`config.mk`:
```
export PLATFORM = ihp-sg13g2
export DESIGN_NAME = multicycle_control_fsm
export DESIGN_NICKNAME = d
export VERILOG_FILES = /design/src/rtl/multicycle_control_fsm.sv
export SDC_FILE = /design/constraint.sdc
export NUM_CORES = 1
export LEC_CHECK = 0
export BUFFER_PORTS_ARGS = -buffer_cell sg13g2_buf_4
export CORE_MARGIN = 17
export CORE_UTILIZATION = 53
export DETAILED_ROUTE_END_ITERATION = 7
export GPL_TIMING_DRIVEN = 0
export PLACE_DENSITY = 0.8
export SLEW_MARGIN = 20
export SYNTH_ARGS = -nofsm -noshare
export SYNTH_HDL_FRONTEND = slang
export SYNTH_SLANG_ARGS = --single-unit
```
`constraint.sdc`:
```
create_clock -name clk -period 1 [get_ports clk]
set_input_delay 0.2 -clock clk [delete_from_list [all_inputs] [get_ports clk]]
set_output_delay 0.2 -clock clk [all_outputs]
set_load 0.005 [all_outputs]
```
`src/rtl/multicycle_control_fsm.sv`:
```
// multicycle_control_fsm
//   Multi-cycle sequencer for the KGP_RISC data_path. Each instruction walks
//   FETCH -> DECODE -> EXEC -> (MEM) -> (WB); the decoded control fields are
//   captured in DECODE and held until the next DECODE, strobes are decoded
//   from the current state.
//   Optional macro KGP_PERF_CNT_EN adds retired-instruction and busy-cycle
//   counters (instr_retired, cycle_count).
module multicycle_control_fsm #(
  parameter int unsigned FETCH_WAIT = 1,
  parameter int unsigned MEM_WAIT   = 1
) (
  input  logic       clk,
  input  logic       rst,
  input  logic       run,
  input  logic [5:0] opcode,
  input  logic [5:0] funccode,
  output logic [1:0] reg_dest,
  output logic       reg_write,
  output logic [2:0] ALUop,
  output logic [1:0] ALUsource,
  output logic       mem_write,
  output logic [1:0] mem_to_reg,
  output logic [2:0] branch,
  output logic       pc_en,
  output logic       ir_load,
  output logic       halted,
  output logic       illegal
`ifdef KGP_PERF_CNT_EN
  ,
  output logic [31:0] instr_retired,
  output logic [31:0] cycle_count
`endif
);

  typedef enum logic [2:0] {
    S_IDLE, S_FETCH, S_DECODE, S_EXEC, S_MEM, S_WB, S_HALT
  } state_t;

  typedef enum logic [2:0] {
    C_ALU, C_LW, C_SW, C_BR, C_NOP
  } cls_t;

  localparam logic [5:0] OP_RTYPE  = 6'b000000;
  localparam logic [5:0] OP_ADDI   = 6'b000001;
  localparam logic [5:0] OP_COMPI  = 6'b000010;
  localparam logic [5:0] OP_LW     = 6'b000100;
  localparam logic [5:0] OP_SW     = 6'b000101;
  localparam logic [5:0] OP_BRANCH = 6'b000110;
  localparam logic [5:0] OP_HALT   = 6'b111111;
  localparam logic [2:0] BR_LINK   = 3'b110;

  localparam logic [2:0] LP_FW = 3'(FETCH_WAIT);
  localparam logic [2:0] LP_MW = 3'(MEM_WAIT);

  state_t     r_state;
  state_t     w_next;
  logic [2:0] r_wait;
  cls_t       r_cls;
  logic [1:0] r_reg_dest;
  logic [2:0] r_alu_op;
  logic [1:0] r_alu_src;
  logic [1:0] r_mem_to_reg;
  logic [2:0] r_branch;
  logic       r_illegal;
  logic       w_unused;

  // Upper function-code bits carry no control information.
  assign w_unused = ^funccode[5:4];

  // State register.
  always_ff @(posedge clk) begin
    if (rst) r_state <= S_IDLE;
    else     r_state <= w_next;
  end

  // Wait counter: counts cycles spent in FETCH/MEM, cleared on every state change.
  always_ff @(posedge clk) begin
    if (rst)                                          r_wait <= 3'd0;
    else if (w_next != r_state)                       r_wait <= 3'd0;
    else if (r_state == S_FETCH || r_state == S_MEM) r_wait <= r_wait + 3'd1;
    else                                              r_wait <= 3'd0;
  end

  // Decode: capture control fields in DECODE, hold them until the next DECODE.
  always_ff @(posedge clk) begin
    if (rst) begin
      r_cls        <= C_NOP;
      r_reg_dest   <= 2'b00;
      r_alu_op     <= 3'b000;
      r_alu_src    <= 2'b00;
      r_mem_to_reg <= 2'b00;
      r_branch     <= 3'b000;
      r_illegal    <= 1'b0;
    end else if (r_state == S_DECODE) begin
      r_cls        <= C_NOP;
      r_reg_dest   <= 2'b00;
      r_alu_op     <= 3'b000;
      r_alu_src    <= 2'b00;
      r_mem_to_reg <= 2'b00;
      r_branch     <= 3'b000;
      case (opcode)
        OP_RTYPE: begin
          r_cls      <= C_ALU;
          r_alu_op   <= funccode[2:0];
          r_alu_src  <= funccode[3] ? 2'b10 : 2'b00;
          r_reg_dest <= 2'b01;
        end
        OP_ADDI: begin
          r_cls     <= C_ALU;
          r_alu_src <= 2'b01;
        end
        OP_COMPI: begin
          r_cls     <= C_ALU;
          r_alu_op  <= 3'b001;
          r_alu_src <= 2'b01;
        end
        OP_LW: begin
          r_cls        <= C_LW;
          r_alu_src    <= 2'b01;
          r_mem_to_reg <= 2'b01;
        end
        OP_SW: begin
          r_cls     <= C_SW;
          r_alu_src <= 2'b01;
        end
        OP_BRANCH: begin
          r_cls    <= C_BR;
          r_branch <= funccode[2:0];
          if (funccode[2:0] == BR_LINK) begin
            r_reg_dest   <= 2'b10;
            r_mem_to_reg <= 2'b10;
          end
        end
        OP_HALT: r_cls <= C_NOP;
        default: r_illegal <= 1'b1;
      endcase
    end
  end

  // Next-state and strobe decode.
  always_comb begin
    w_next    = r_state;
    ir_load   = 1'b0;
    pc_en     = 1'b0;
    reg_write = 1'b0;
    mem_write = 1'b0;
    halted    = 1'b0;
    branch    = 3'b000;
    case (r_state)
      S_IDLE: begin
        if (run) w_next = S_FETCH;
      end
      S_FETCH: begin
        if (r_wait == LP_FW) begin
          ir_load = 1'b1;
          w_next  = S_DECODE;
        end
      end
      S_DECODE: begin
        w_next = (opcode == OP_HALT) ? S_HALT : S_EXEC;
      end
      S_EXEC: begin
        case (r_cls)
          C_BR, C_NOP: begin
            pc_en     = 1'b1;
            branch    = r_branch;
            reg_write = (r_cls == C_BR) && (r_branch == BR_LINK);
            w_next    = run ? S_FETCH : S_IDLE;
          end
          C_LW, C_SW: w_next = S_MEM;
          default:    w_next = S_WB;
        endcase
      end
      S_MEM: begin
        mem_write = (r_cls == C_SW) && (r_wait == 3'd0);
        if (r_wait == LP_MW) begin
          if (r_cls == C_SW) begin
            pc_en  = 1'b1;
            w_next = run ? S_FETCH : S_IDLE;
          end else begin
            w_next = S_WB;
          end
        end
      end
      S_WB: begin
        reg_write = 1'b1;
        pc_en     = 1'b1;
        w_next    = run ? S_FETCH : S_IDLE;
      end
      S_HALT: halted = 1'b1;
      default: w_next = S_IDLE;
    endcase
  end

  assign reg_dest   = r_reg_dest;
  assign ALUop      = r_alu_op;
  assign ALUsource  = r_alu_src;
  assign mem_to_reg = r_mem_to_reg;
  assign illegal    = r_illegal;

`ifdef KGP_PERF_CNT_EN
  // Performance counters: retired instructions and busy (non-IDLE/HALT) cycles; free-running wrap.
  always_ff @(posedge clk) begin
    if (rst) begin
      instr_retired <= 32'd0;
      cycle_count   <= 32'd0;
    end else begin
      if (pc_en) instr_retired <= instr_retired + 32'd1;
      if (r_state != S_IDLE && r_state != S_HALT) cycle_count <= cycle_count + 32'd1;
    end
  end
`endif

endmodule

```
==> results of run 1 <==
[worst max-delay path: cells and delay by family (launching register included)]
family | cells | cell delay (ns)
simple gates | 2 | 0.24
flops | 1 | 0.20
mux | 1 | 0.18
compound gates | 1 | 0.13
buf+inv | 1 | 0.09
[metal layers]
| metal | up-vias | part of all wire, % | track usage (%) |
|---|---|---|---|
| Metal1 | 701 | - | - |
| Metal2 | 667 | 52 | 25.2 |
| Metal3 | 126 | 33 | 10.1 |
| Metal4 | 6 | 14 | 0.723 |
| Metal5 | - | 0.45 | 0 |
[logic make-up (layout without fill, tap and decap cells)]
logic type	after synthesis	after routing
compound gates	24	24
buf+inv	11	101
xor+xnor	5	5
mux	2	2
flops	21	21
simple gates	79	79
other cells	1	21
[cell type report]
class,instances,area share (%)
Multi-Input combinational cell,110,33.6
Sequential cell,21,30.2
Timing Repair Buffer,84,28.2
Tie cell,21,4.40
Clock buffer,5,1.31
Inverter,6,1.05
Buffer,3,0.837
Clock inverter,3,0.471
[cells in the final DEF, fill, tap and decap left out, drive strengths merged]
| cell | instances |
|---|---|
| a21o | 1 |
| a21oi | 10 |
| a22oi | 9 |
| and2 | 6 |
| and3 | 1 |
| buf | 92 |
| dfrbpq | 21 |
| inv | 9 |
| mux2 | 2 |
| nand2 | 13 |
| nand2b | 6 |
| nand3 | 2 |
| nand4 | 4 |
| nor2 | 26 |
| nor2b | 7 |
| nor3 | 8 |
| nor4 | 2 |
| o21ai | 4 |
| or2 | 2 |
| or4 | 2 |
| tiehi | 21 |
| xnor2 | 2 |
| xor2 | 3 |
[through the flow]
stage | hold slack (ns) | instances | setup WS, ns | util, %
after floorplan | 0.269 | 163 | 0.0738 | -
after global placement | 0.278 | 192 | -0.0983 | 71.2
after detailed placement | 0.299 | 196 | -0.276 | 72.0
after CTS | 0.119 | 242 | -0.185 | 85.8
after global routing | 0.0951 | 253 | -0.300 | 89.8
final | 0.115 | 253 | -0.229 | 89.8
[worst max-delay path by stage]
stage / slack [ns] / to / depth (start not counted)
global placement: -0.1 / branch[2] / 5
finish: -0.23 / pc_en / 5
global route: -0.30 / reg_write / 6
detailed placement: -0.28 / branch[2] / 7
CTS: -0.18 / branch[2] / 5
floorplan: 0.07 / reg_dest[1] / 5
[repair_timing]
action / 4_1_cts / 5_1_grt
gates resized for setup: 45 / 18
pin swaps: 25 / 17
setup endpoints to repair: 25 / 28
setup buffers: 41 / 14
endpoints found under the hold margin: 0 / 0
[power groups by stage]
stage / Clock (uW) / Sequential [uW] / Combinational, uW
CTS: 300 / 1150 / 166
detailed placement: 0 / 1170 / 124
finish: 310 / 1150 / 203
global route: 338 / 1150 / 216
floorplan: 0 / 1160 / 71.5
global placement: 0 / 1170 / 118
==> results by group, run 1 <==
Outcome
  • Outcome: finished with violations
  • Failing checks: setup timing

Clock tree
  • CTS HTree Levels: 2
  • Worst-path clk slew: 0.08 ns
  • Hold-fix buffers, CTS: 0
  • CTS Buf Count: 5
  • Longest Clk Path Bufs: 2
  • Root buf cell: buf_2
  • CTS tree: built
  • CTS sink cnt: 21
  • Clk Latency, worst-skew pair: 0.20 ns

Critical path
  • Worst Setup SP: r_cls[2]
  • CP Cell Sequence: nand2b_2 > mux2_2 > nor2_2 > a21o_1 > buf_8
  • Setup Crit Path Kind: reg -> out
  • Critical path fanouts, max: 4
  • Data required time at the worst endpoint: 0.80 ns
  • R2R Setup Slk: -0.19 ns
  • Startpoint Class: register
  • CP max-delay cell: dfrbpq_2
  • Worst reg-to-reg path cell count: 9
  • Element type at the critical path end: primary output
  • Critical Path AT: 1.03 ns
  • Worst flop-to-flop path endpoint: r_state[0]
  • Critical path's largest stage delay: 0.20 ns
  • Crit Reg-Reg Startpoint: r_cls[2]

GRT
  • Vias in the first global route: 1,322
  • Largest net degree at the start of global routing: 9
  • Antenna violations before repair: 0
  • Global-route wire length before repair: 8700 um
  • Gr ovfl total: 0
  • Total GRT Usage: 8.49%

STA
  • RSZ-0062 raised after global routing: true
  • Final worst slack: -0.229 ns
  • Fmax achieved: 814 MHz
  • Min Tclk post-route: 1.23 ns
  • Fin. max-slew vios: 0
  • Clk_skew: 0.0122 ns
  • Final setup viols: 29
  • Setup TNS: -2.99 ns
  • Rel. slew slack: 90.8%
  • Final hold vios: 0
  • Tcrit/Tclk final: 123%
  • Number of max-fanout violations in the final report: 0
  • Slew @ Worst Pin: 0.230 ns

Power
  • Total power: 1660 uW
  • Pwr/cell area: 479 nW/um^2
  • Psw: 317 uW
  • VDD IR max: 0.0108 V
  • P_int: 1340 uW
  • Sw frac: 19.1%
  • Fraction of power consumed by the clock network: 18.7%
  • Combinational share of power: 12.2%
  • Pleak: 0.0608 uW
  • Sequential Power Share: 69.1%

Routing
  • Drt pass-1 iters: 4
  • Wire length on Metal2: 3350 um
  • DRC errors left: 0
  • Wire per inst: 25.3 um
  • DR vias: 1,500
  • WL Metal3: 2120 um
  • DR WL Metal4: 913 um
  • Routed Antenna Nets: 0
  • Final wirelength: 6410 um
  • Vias per inst: 5.93
  • Initial drt markers: 91

Logic synthesis
  • Main synth FF type: dfrbpq_1
  • Largest area contributor in the synthesized netlist: dfrbpq_1
  • Compound-Gate Fraction of Synth Area: 10.9%
  • Xor/xnor cell area share of the yosys netlist: 3.32%
  • Simple-Gate Fraction of Synth Area: 32.1%
  • Cells after Synth: 143
  • Largest family of logic cells by synthesized area: simple AND/OR/NAND/NOR gates
  • Ys Warns: 1
  • Most frequent cells after synthesis: nor2_1 (25), dfrbpq_1 (21), nand2_1 (12), a21oi_1 (10), a22oi_1 (9)
  • FF+latch count, synth: 21
  • Mean Syn Cell Area: 15.3 um^2
  • Most instantiated library cell after synthesis: nor2_1
  • Register area share after synthesis: 47.1%
  • Synthesized area: 2180 um^2
  • Yosys top cell area share: 47.1%
  • Post-synthesis mux area share: 1.66%
  • Unique masters post-synth: 30
  • Top cells by area, synth: dfrbpq_1 (47%), nor2_1 (8.3%), a22oi_1 (4.5%)

Hold path
  • Hold depth: 2
  • Hold EP: r_state[0]
  • Hold Crit Start: rst
  • Min-Delay Path Class: in -> reg

Floorplan
  • Die Span Y: 98.2 um
  • Core area: 3860 um^2
  • Tap cells: 0
  • Die area: 9640 um^2
  • Die width: 98.2 um
  • Starting Density: 56.6%
  • # IOs: 33
  • # rows: 16

Place
  • Gpl congestion: 0.486
  • Final HPWL DP: 3550 um
  • Placed inst area: 2780 um^2
  • I/O Buffers: 29

Run
  • Max cap viols: 0

Layout
  • Seq. cell area: 1050 um^2
  • Area Growth Syn to Fin: 58.7%
  • Number of diodes: 0
  • Fillers: 104
  • Design area: 3470 um^2
  • Footprint of the multi-input gates: 1160 um^2
  • Post-layout nets: 267
  • Layout cell share with drive strength beyond 1: 36.4%
Note: power is estimated with default switching activity, not from simulation.
==> inputs of run 2 (changes only) <==
==> constraint.sdc (replaced) <==
create_clock -name clk -period 1 [get_ports clk]
set_input_delay 0.1 -clock clk [delete_from_list [all_inputs] [get_ports clk]]
set_output_delay 0.1 -clock clk [all_outputs]
set_load 0.005 [all_outputs]
==> run 2 against run 1 <==
The run still ends with setup timing unresolved. Sequential share of layout area is 0.35 points higher. Clock power is 1% lower. Via count is 4.9% lower. Die area stayed put. Total power is 1.1% lower. Combinational power is 6% lower. Final cell count is 3.6% lower. Register-to-register slack better by 0.11 ns.
==> results by group, run 2 (same netlist as run 1, synthesis figures left out) <==
Place
  • Final HPWL DP: 3550 um (unchanged)
  • Placed inst area: 2780 um^2 (unchanged)
  • I/O Buffers: 29 (unchanged)
  • Gpl congestion: 0.486 (unchanged)

Floorplan
  • Core area: 3860 um^2 (unchanged)
  • Die width: 98.2 um (unchanged)
  • Die Span Y: 98.2 um (unchanged)
  • # IOs: 33 (unchanged)
  • Starting Density: 56.6% (unchanged)
  • # rows: 16 (unchanged)
  • Tap cells: 0 (unchanged)
  • Die area: 9640 um^2 (unchanged)

STA
  • Fin. max-slew vios: 0 (unchanged)
  • Setup TNS: -1.32 ns (+1.67 ns)
  • Clk_skew: 0.00642 ns (-0.00580 ns)
  • Final worst slack: -0.118 ns (+0.110 ns)
  • Number of max-fanout violations in the final report: 0 (unchanged)
  • Min Tclk post-route: 1.12 ns (-0.110 ns)
  • Final hold vios: 0 (unchanged)
  • Hold WS: 0.0236 ns (-0.0917 ns)
  • Slew @ Worst Pin: 0.190 ns (-0.0401 ns)
  • RSZ-0062 raised after global routing: true
  • Fmax achieved: 894 MHz (+9.9%)
  • Tcrit/Tclk final: 112% (-11 points)
  • Final setup viols: 25 (-14%)
  • Rel. slew slack: 92.4% (+1.6 points)

Routing
  • Drt pass-1 iters: 4 (unchanged)
  • DR vias: 1,426 (-4.9%)
  • Final wirelength: 6030 um (-5.9%)
  • DRC errors left: 0 (unchanged)
  • Initial drt markers: 167 (+84%)
  • Routed Antenna Nets: 0 (unchanged)
  • Wire per inst: 24.7 um (-2.4%)
  • Vias per inst: 5.84 (-1.4%)

Critical path
  • Data required time at the worst endpoint: 0.90 ns (+0.10 ns)
  • WP depth: 5 (unchanged)
  • Startpoint Class: register
  • CP max-delay cell: dfrbpq_2
  • Element type at the critical path end: primary output
  • Critical path fanouts, max: 4 (unchanged)
  • Setup Crit Path Kind: reg -> out
  • Critical Path AT: 1.02 ns (about the same)
  • R2R Setup Slk: -0.08 ns (+0.11 ns)
  • Buf/Inv on CP: 1 (unchanged)
  • Worst flop-to-flop path endpoint: r_state[0]
  • CP Cell Sequence: or2_1 > or4_1 > nand2_1 > a21o_1 > buf_4
  • Worst reg-to-reg path cell count: 8 (-1)
  • Crit Reg-Reg Startpoint: r_cls[2]
  • Critical path's largest stage delay: 0.21 ns (about the same)
  • Largest delay share family, worst path: simple AND/OR/NAND/NOR gates

Clock tree
  • CTS tree: built
  • CTS Buf Count: 5 (unchanged)
  • Longest Clk Path Bufs: 2 (unchanged)
  • CTS HTree Levels: 2 (unchanged)
  • Worst-path clk slew: 0.07 ns (about the same)
  • Root buf cell: buf_2
  • Hold-fix buffers, CTS: 0 (unchanged)
  • CTS sink cnt: 21 (unchanged)
  • Clk Latency, worst-skew pair: 0.20 ns (about the same)

GRT
  • Vias in the first global route: 1,311 (-0.83%)
  • Total GRT Usage: 7.95% (-0.54 points)
  • Global-route wire length before repair: 8310 um (-4.5%)
  • Antenna violations before repair: 0 (unchanged)
  • Largest net degree at the start of global routing: 9 (unchanged)
  • Gr ovfl total: 0 (unchanged)

Power
  • Sequential Power Share: 69.8% (+0.7 points)
  • Pwr/cell area: 480 nW/um^2 (+0.18%)
  • Pleak: 0.0608 uW (+0.10%)
  • Fraction of power consumed by the clock network: 18.6% (about the same)
  • Psw: 305 uW (-3.8%)
  • P_int: 1340 uW (-0.51%)
  • Combinational share of power: 11.6% (-0.6 points)
  • Sw frac: 18.6% (-0.51 points)
  • VDD IR max: 0.00458 V (-57%)

Layout
  • Area Growth Syn to Fin: 56.6%
  • Number of diodes: 0 (unchanged)
  • Design area: 3420 um^2 (-1.3%)
  • Layout cell share with drive strength beyond 1: 36.5% (+0.11 points)
  • Post-layout util: 88.6% (-1.2 points)
  • Commonest non-fill, non-tap cell in the layout: buf_1
  • Most frequent cells in the layout: buf_1 (34), buf_4 (29), tiehi (21), nor2_1 (21), dfrbpq_1 (12)
  • Post-layout nets: 258 (-3.4%)

Outcome
  • Failing checks: setup timing
  • Outcome: finished with violations

Hold path
  • Hold EP: r_state[0]
  • Hold Crit Start: rst
  • Hold depth: 2 (unchanged)
  • Min-Delay Path Class: in -> reg

Run
  • Max cap viols: 0 (unchanged)
-- run 2: cell count changes in the layout (fill, tap and decap cells not counted), sizes merged --
cell / change
buf: -9
-- run 2: worst max-delay path by stage --
stage / startpoint / endpoint / slack [ns]
finish: r_wait[1] / pc_en / -0.12
global route: r_state[1] / pc_en / -0.18
CTS: r_cls[2] / branch[2] / -0.09
detailed placement: r_state[1] / ALUop[1] / -0.27
global placement: r_state[0] / r_state[0] / -0.06
floorplan: r_state[2] / reg_dest[1] / 0.11
-- run 2: cell type report --
class	count	area, um^2
fillers	117	439
clock buffers	5	45.4
flip-flops and latches	21	1050
clock inverters	3	16.3
tie cells	21	152
multi-input cells	110	1170
repair buffers	75	927
inverters	6	36.3
plain buffers	3	29.0
-- run 2: timing repair --
item                                   4_1_cts  5_1_grt
setup endpoints to repair                   24       28
endpoints found under the hold margin        0        0
resized for setup                           31       29
pin swaps                                   19       16
setup buffers                               27       20
-- run 2: through the flow --
stage                     setup slack [ns]  cells  total power (uW)
final                               -0.118    244              1640
after global routing                -0.179    244              1690
after CTS                          -0.0904    229              1600
after detailed placement            -0.271    196              1290
after global placement             -0.0562    192              1290
after floorplan                      0.109    163              1240
-- run 2: metal layers --
metal | wire (um) | GRT usage [%]
Metal4 | 598 | 0.723
Metal2 | 3230 | 23.1
Metal5 | 0 | 0
Metal3 | 2210 | 9.83
-- run 2: power by group through the flow --
stage | Sequential [uW] | Clock, uW | Combinational [uW]
after floorplan | 1160 | 0 | 71.5
after global routing | 1140 | 337 | 204
after CTS | 1150 | 300 | 156
after detailed placement | 1170 | 0 | 124
after global placement | 1170 | 0 | 118
final | 1150 | 306 | 191
==> inputs of run 3 (changes only) <==
SETUP_SLACK_MARGIN = 0.1   (was not set)
==> run 3 against run 2 <==
The run still ends with setup timing unresolved. Utilization up 4.9 points. Combinational power grew 18%. Sequential share of layout area shrank 1.6 points. Critical endpoint is now ALUop[2]. Via count rose by 12%. Register-to-register slack got worse by 0.16 ns. Global-route usage is 0.93 points higher.
==> results by group, run 3 (same netlist as run 1, synthesis figures left out) <==
Outcome
  • Outcome: finished with violations
  • Failing checks: setup timing

STA
  • Tcrit/Tclk final: 124% (+12 points)
  • Fin. max-slew vios: 0 (unchanged)
  • Clk_skew: 0.00626 ns (-0.000158 ns)
  • Final hold vios: 0 (unchanged)
  • Min Tclk post-route: 1.24 ns (+0.118 ns)
  • Final worst slack: -0.236 ns (-0.118 ns)
  • Fmax achieved: 809 MHz (-9.5%)
  • Number of max-fanout violations in the final report: 0 (unchanged)
  • Rel. slew slack: 90.4% (-2.0 points)
  • Final setup viols: 28 (+12%)
  • Slew @ Worst Pin: 0.240 ns (+0.0499 ns)
  • RSZ-0062 raised after global routing: true

Critical path
  • Data required time at the worst endpoint: 1.08 ns (+0.18 ns)
  • Worst reg-to-reg path cell count: 9 (+1)
  • Critical path fanouts, max: 7 (+3)
  • Critical Path AT: 1.31 ns (+0.29 ns)
  • Startpoint Class: register
  • Element type at the critical path end: register
  • Setup Crit Path Kind: reg -> reg

Layout
  • Most frequent cells in the layout: buf_1 (32), buf_4 (25), tiehi (21), nor2_1 (18), buf_8 (15)
  • Fillers: 87 (-26%)
  • Post-layout nets: 263 (+1.9%)
  • Layout cell share with drive strength beyond 1: 41.0% (+4.5 points)
  • Number of diodes: 0 (unchanged)
  • Commonest non-fill, non-tap cell in the layout: buf_1
  • Area Growth Syn to Fin: 65.3%
  • Design area: 3610 um^2 (+5.5%)

GRT
  • Gr ovfl total: 0 (unchanged)
  • Antenna violations before repair: 0 (unchanged)
  • Total GRT Usage: 8.88% (+0.93 points)
  • Metal2 usage in global routing: 25.2% (+2.1 points)
  • Metal3 usage: 11.1% (+1.2 points)
  • Global-route wire length before repair: 9140 um (+10%)
  • Vias in the first global route: 1,377 (+5.0%)
  • Top Usage Layer GRT: Metal2
  • Largest net degree at the start of global routing: 9 (unchanged)
  • GR Util Metal4: 1.34% (+0.62 points)

Routing
  • Initial drt markers: 212 (+27%)
  • Drt pass-1 iters: 4 (unchanged)
  • DRC errors left: 0 (unchanged)
  • Vias per inst: 6.39 (+9.4%)
  • DR vias: 1,592 (+12%)
  • Final wirelength: 7500 um (+24%)
  • Wire per inst: 30.1 um (+22%)
  • Routed Antenna Nets: 0 (unchanged)

Floorplan
  • Die area: 9640 um^2 (unchanged)
  • Starting Density: 56.6% (unchanged)
  • Die Span Y: 98.2 um (unchanged)
  • Die width: 98.2 um (unchanged)
  • # IOs: 33 (unchanged)
  • Tap cells: 0 (unchanged)
  • Core area: 3860 um^2 (unchanged)
  • # rows: 16 (unchanged)

Power
  • Psw: 332 uW (+8.8%)
  • VDD IR max: 0.00671 V (+46%)
  • Pwr/cell area: 467 nW/um^2 (-2.6%)
  • Pleak: 0.0581 uW (-4.5%)
  • Total power: 1690 uW (+2.8%)
  • P_int: 1360 uW (+1.4%)
  • Combinational share of power: 13.3% (+1.7 points)
  • Sequential Power Share: 68.1% (-1.7 points)
  • Fraction of power consumed by the clock network: 18.6% (about the same)
  • Sw frac: 19.7% (+1.1 points)

Place
  • Placed inst area: 2780 um^2 (unchanged)
  • Worst slack, placed: -0.271 ns (unchanged)
  • I/O Buffers: 29 (unchanged)
  • Final HPWL DP: 3550 um (unchanged)
  • Gpl congestion: 0.486 (unchanged)

Hold path
  • Min-Delay Path Class: in -> reg
  • Hold depth: 2 (unchanged)

Clock tree
  • CTS tree: built
  • Clk Latency, worst-skew pair: 0.20 ns (about the same)
  • CTS sink cnt: 21 (unchanged)
  • Longest Clk Path Bufs: 2 (unchanged)
  • Worst-path clk slew: 0.07 ns (about the same)
  • CTS Buf Count: 5 (unchanged)
  • CTS HTree Levels: 2 (unchanged)
  • Root buf cell: buf_2

Run
  • Max cap viols: 0 (unchanged)
==> run 3: path summary, 6_finish.rpt <==
check	from	endpoint	slack, ns
worst max register to register	r_state[1]	ALUop[2]	-0.24
worst min register to register	illegal	illegal	0.31
worst max-delay path	r_state[1]	ALUop[2]	-0.24
worst min-delay path	rst	r_state[0]	0.02
==> run 3: timing repair <==
action | in CTS | in global routing
setup endpoints to repair | 28 | 29
gates resized for setup | 44 | 31
hold buffers | 0 | 0
pin swaps | 20 | 20
setup buffers | 33 | 12
==> run 3: worst max-delay path: stages, from the launching register on <==
cell,delay (ns)
dfrbpq_2,0.21
buf_8,0.07
buf_16,0.07
nor2b_2,0.12
buf_1,0.10
nand2_2,0.09
buf_8,0.10
nor3_2,0.16
a22oi_1,0.12
nor2_1,0.07
==> run 3: final cells by class <==
| type | instances | area (um^2) | area share (%) |
|---|---|---|---|
| plain buffers | 5 | 76.2 | 2.11 |
| clock buffers | 5 | 45.4 | 1.26 |
| clock inverters | 3 | 16.3 | 0.452 |
| inverters | 6 | 34.5 | 0.955 |
| multi-input cells | 110 | 1200 | 33.2 |
| flip-flops and latches | 21 | 1040 | 28.9 |
| tie cells | 21 | 152 | 4.22 |
| repair buffers | 78 | 1050 | 28.9 |
==> run 3: metrics by stage <==
stage          instances  TNS [ns]  hold WS (ns)  utilization (%)
2_1_floorplan        163         0         0.212                -
3_3_place_gp         192   -0.0936         0.277             71.2
6_report             249     -4.45        0.0239             93.5
5_1_grt              249     -6.12      -0.00174             93.5
3_5_place_dp         196     -3.70         0.236             72.0
4_1_cts              237     -2.18        0.0188             86.5
==> run 3: per-layer routing <==
layer   wire, um  share of wire, %
Metal2      3740                50
Metal3      2420                32
Metal4      1320                18
Metal5        18              0.24
==> run 3: power by group through the flow <==
stage               sequential (uW)  combinational (uW)  clock [uW]
floorplan                      1160                71.5           0
global placement               1170                 118           0
detailed placement             1170                 124           0
CTS                            1150                 173         300
global route                   1150                 240         344
finish                         1150                 225         314
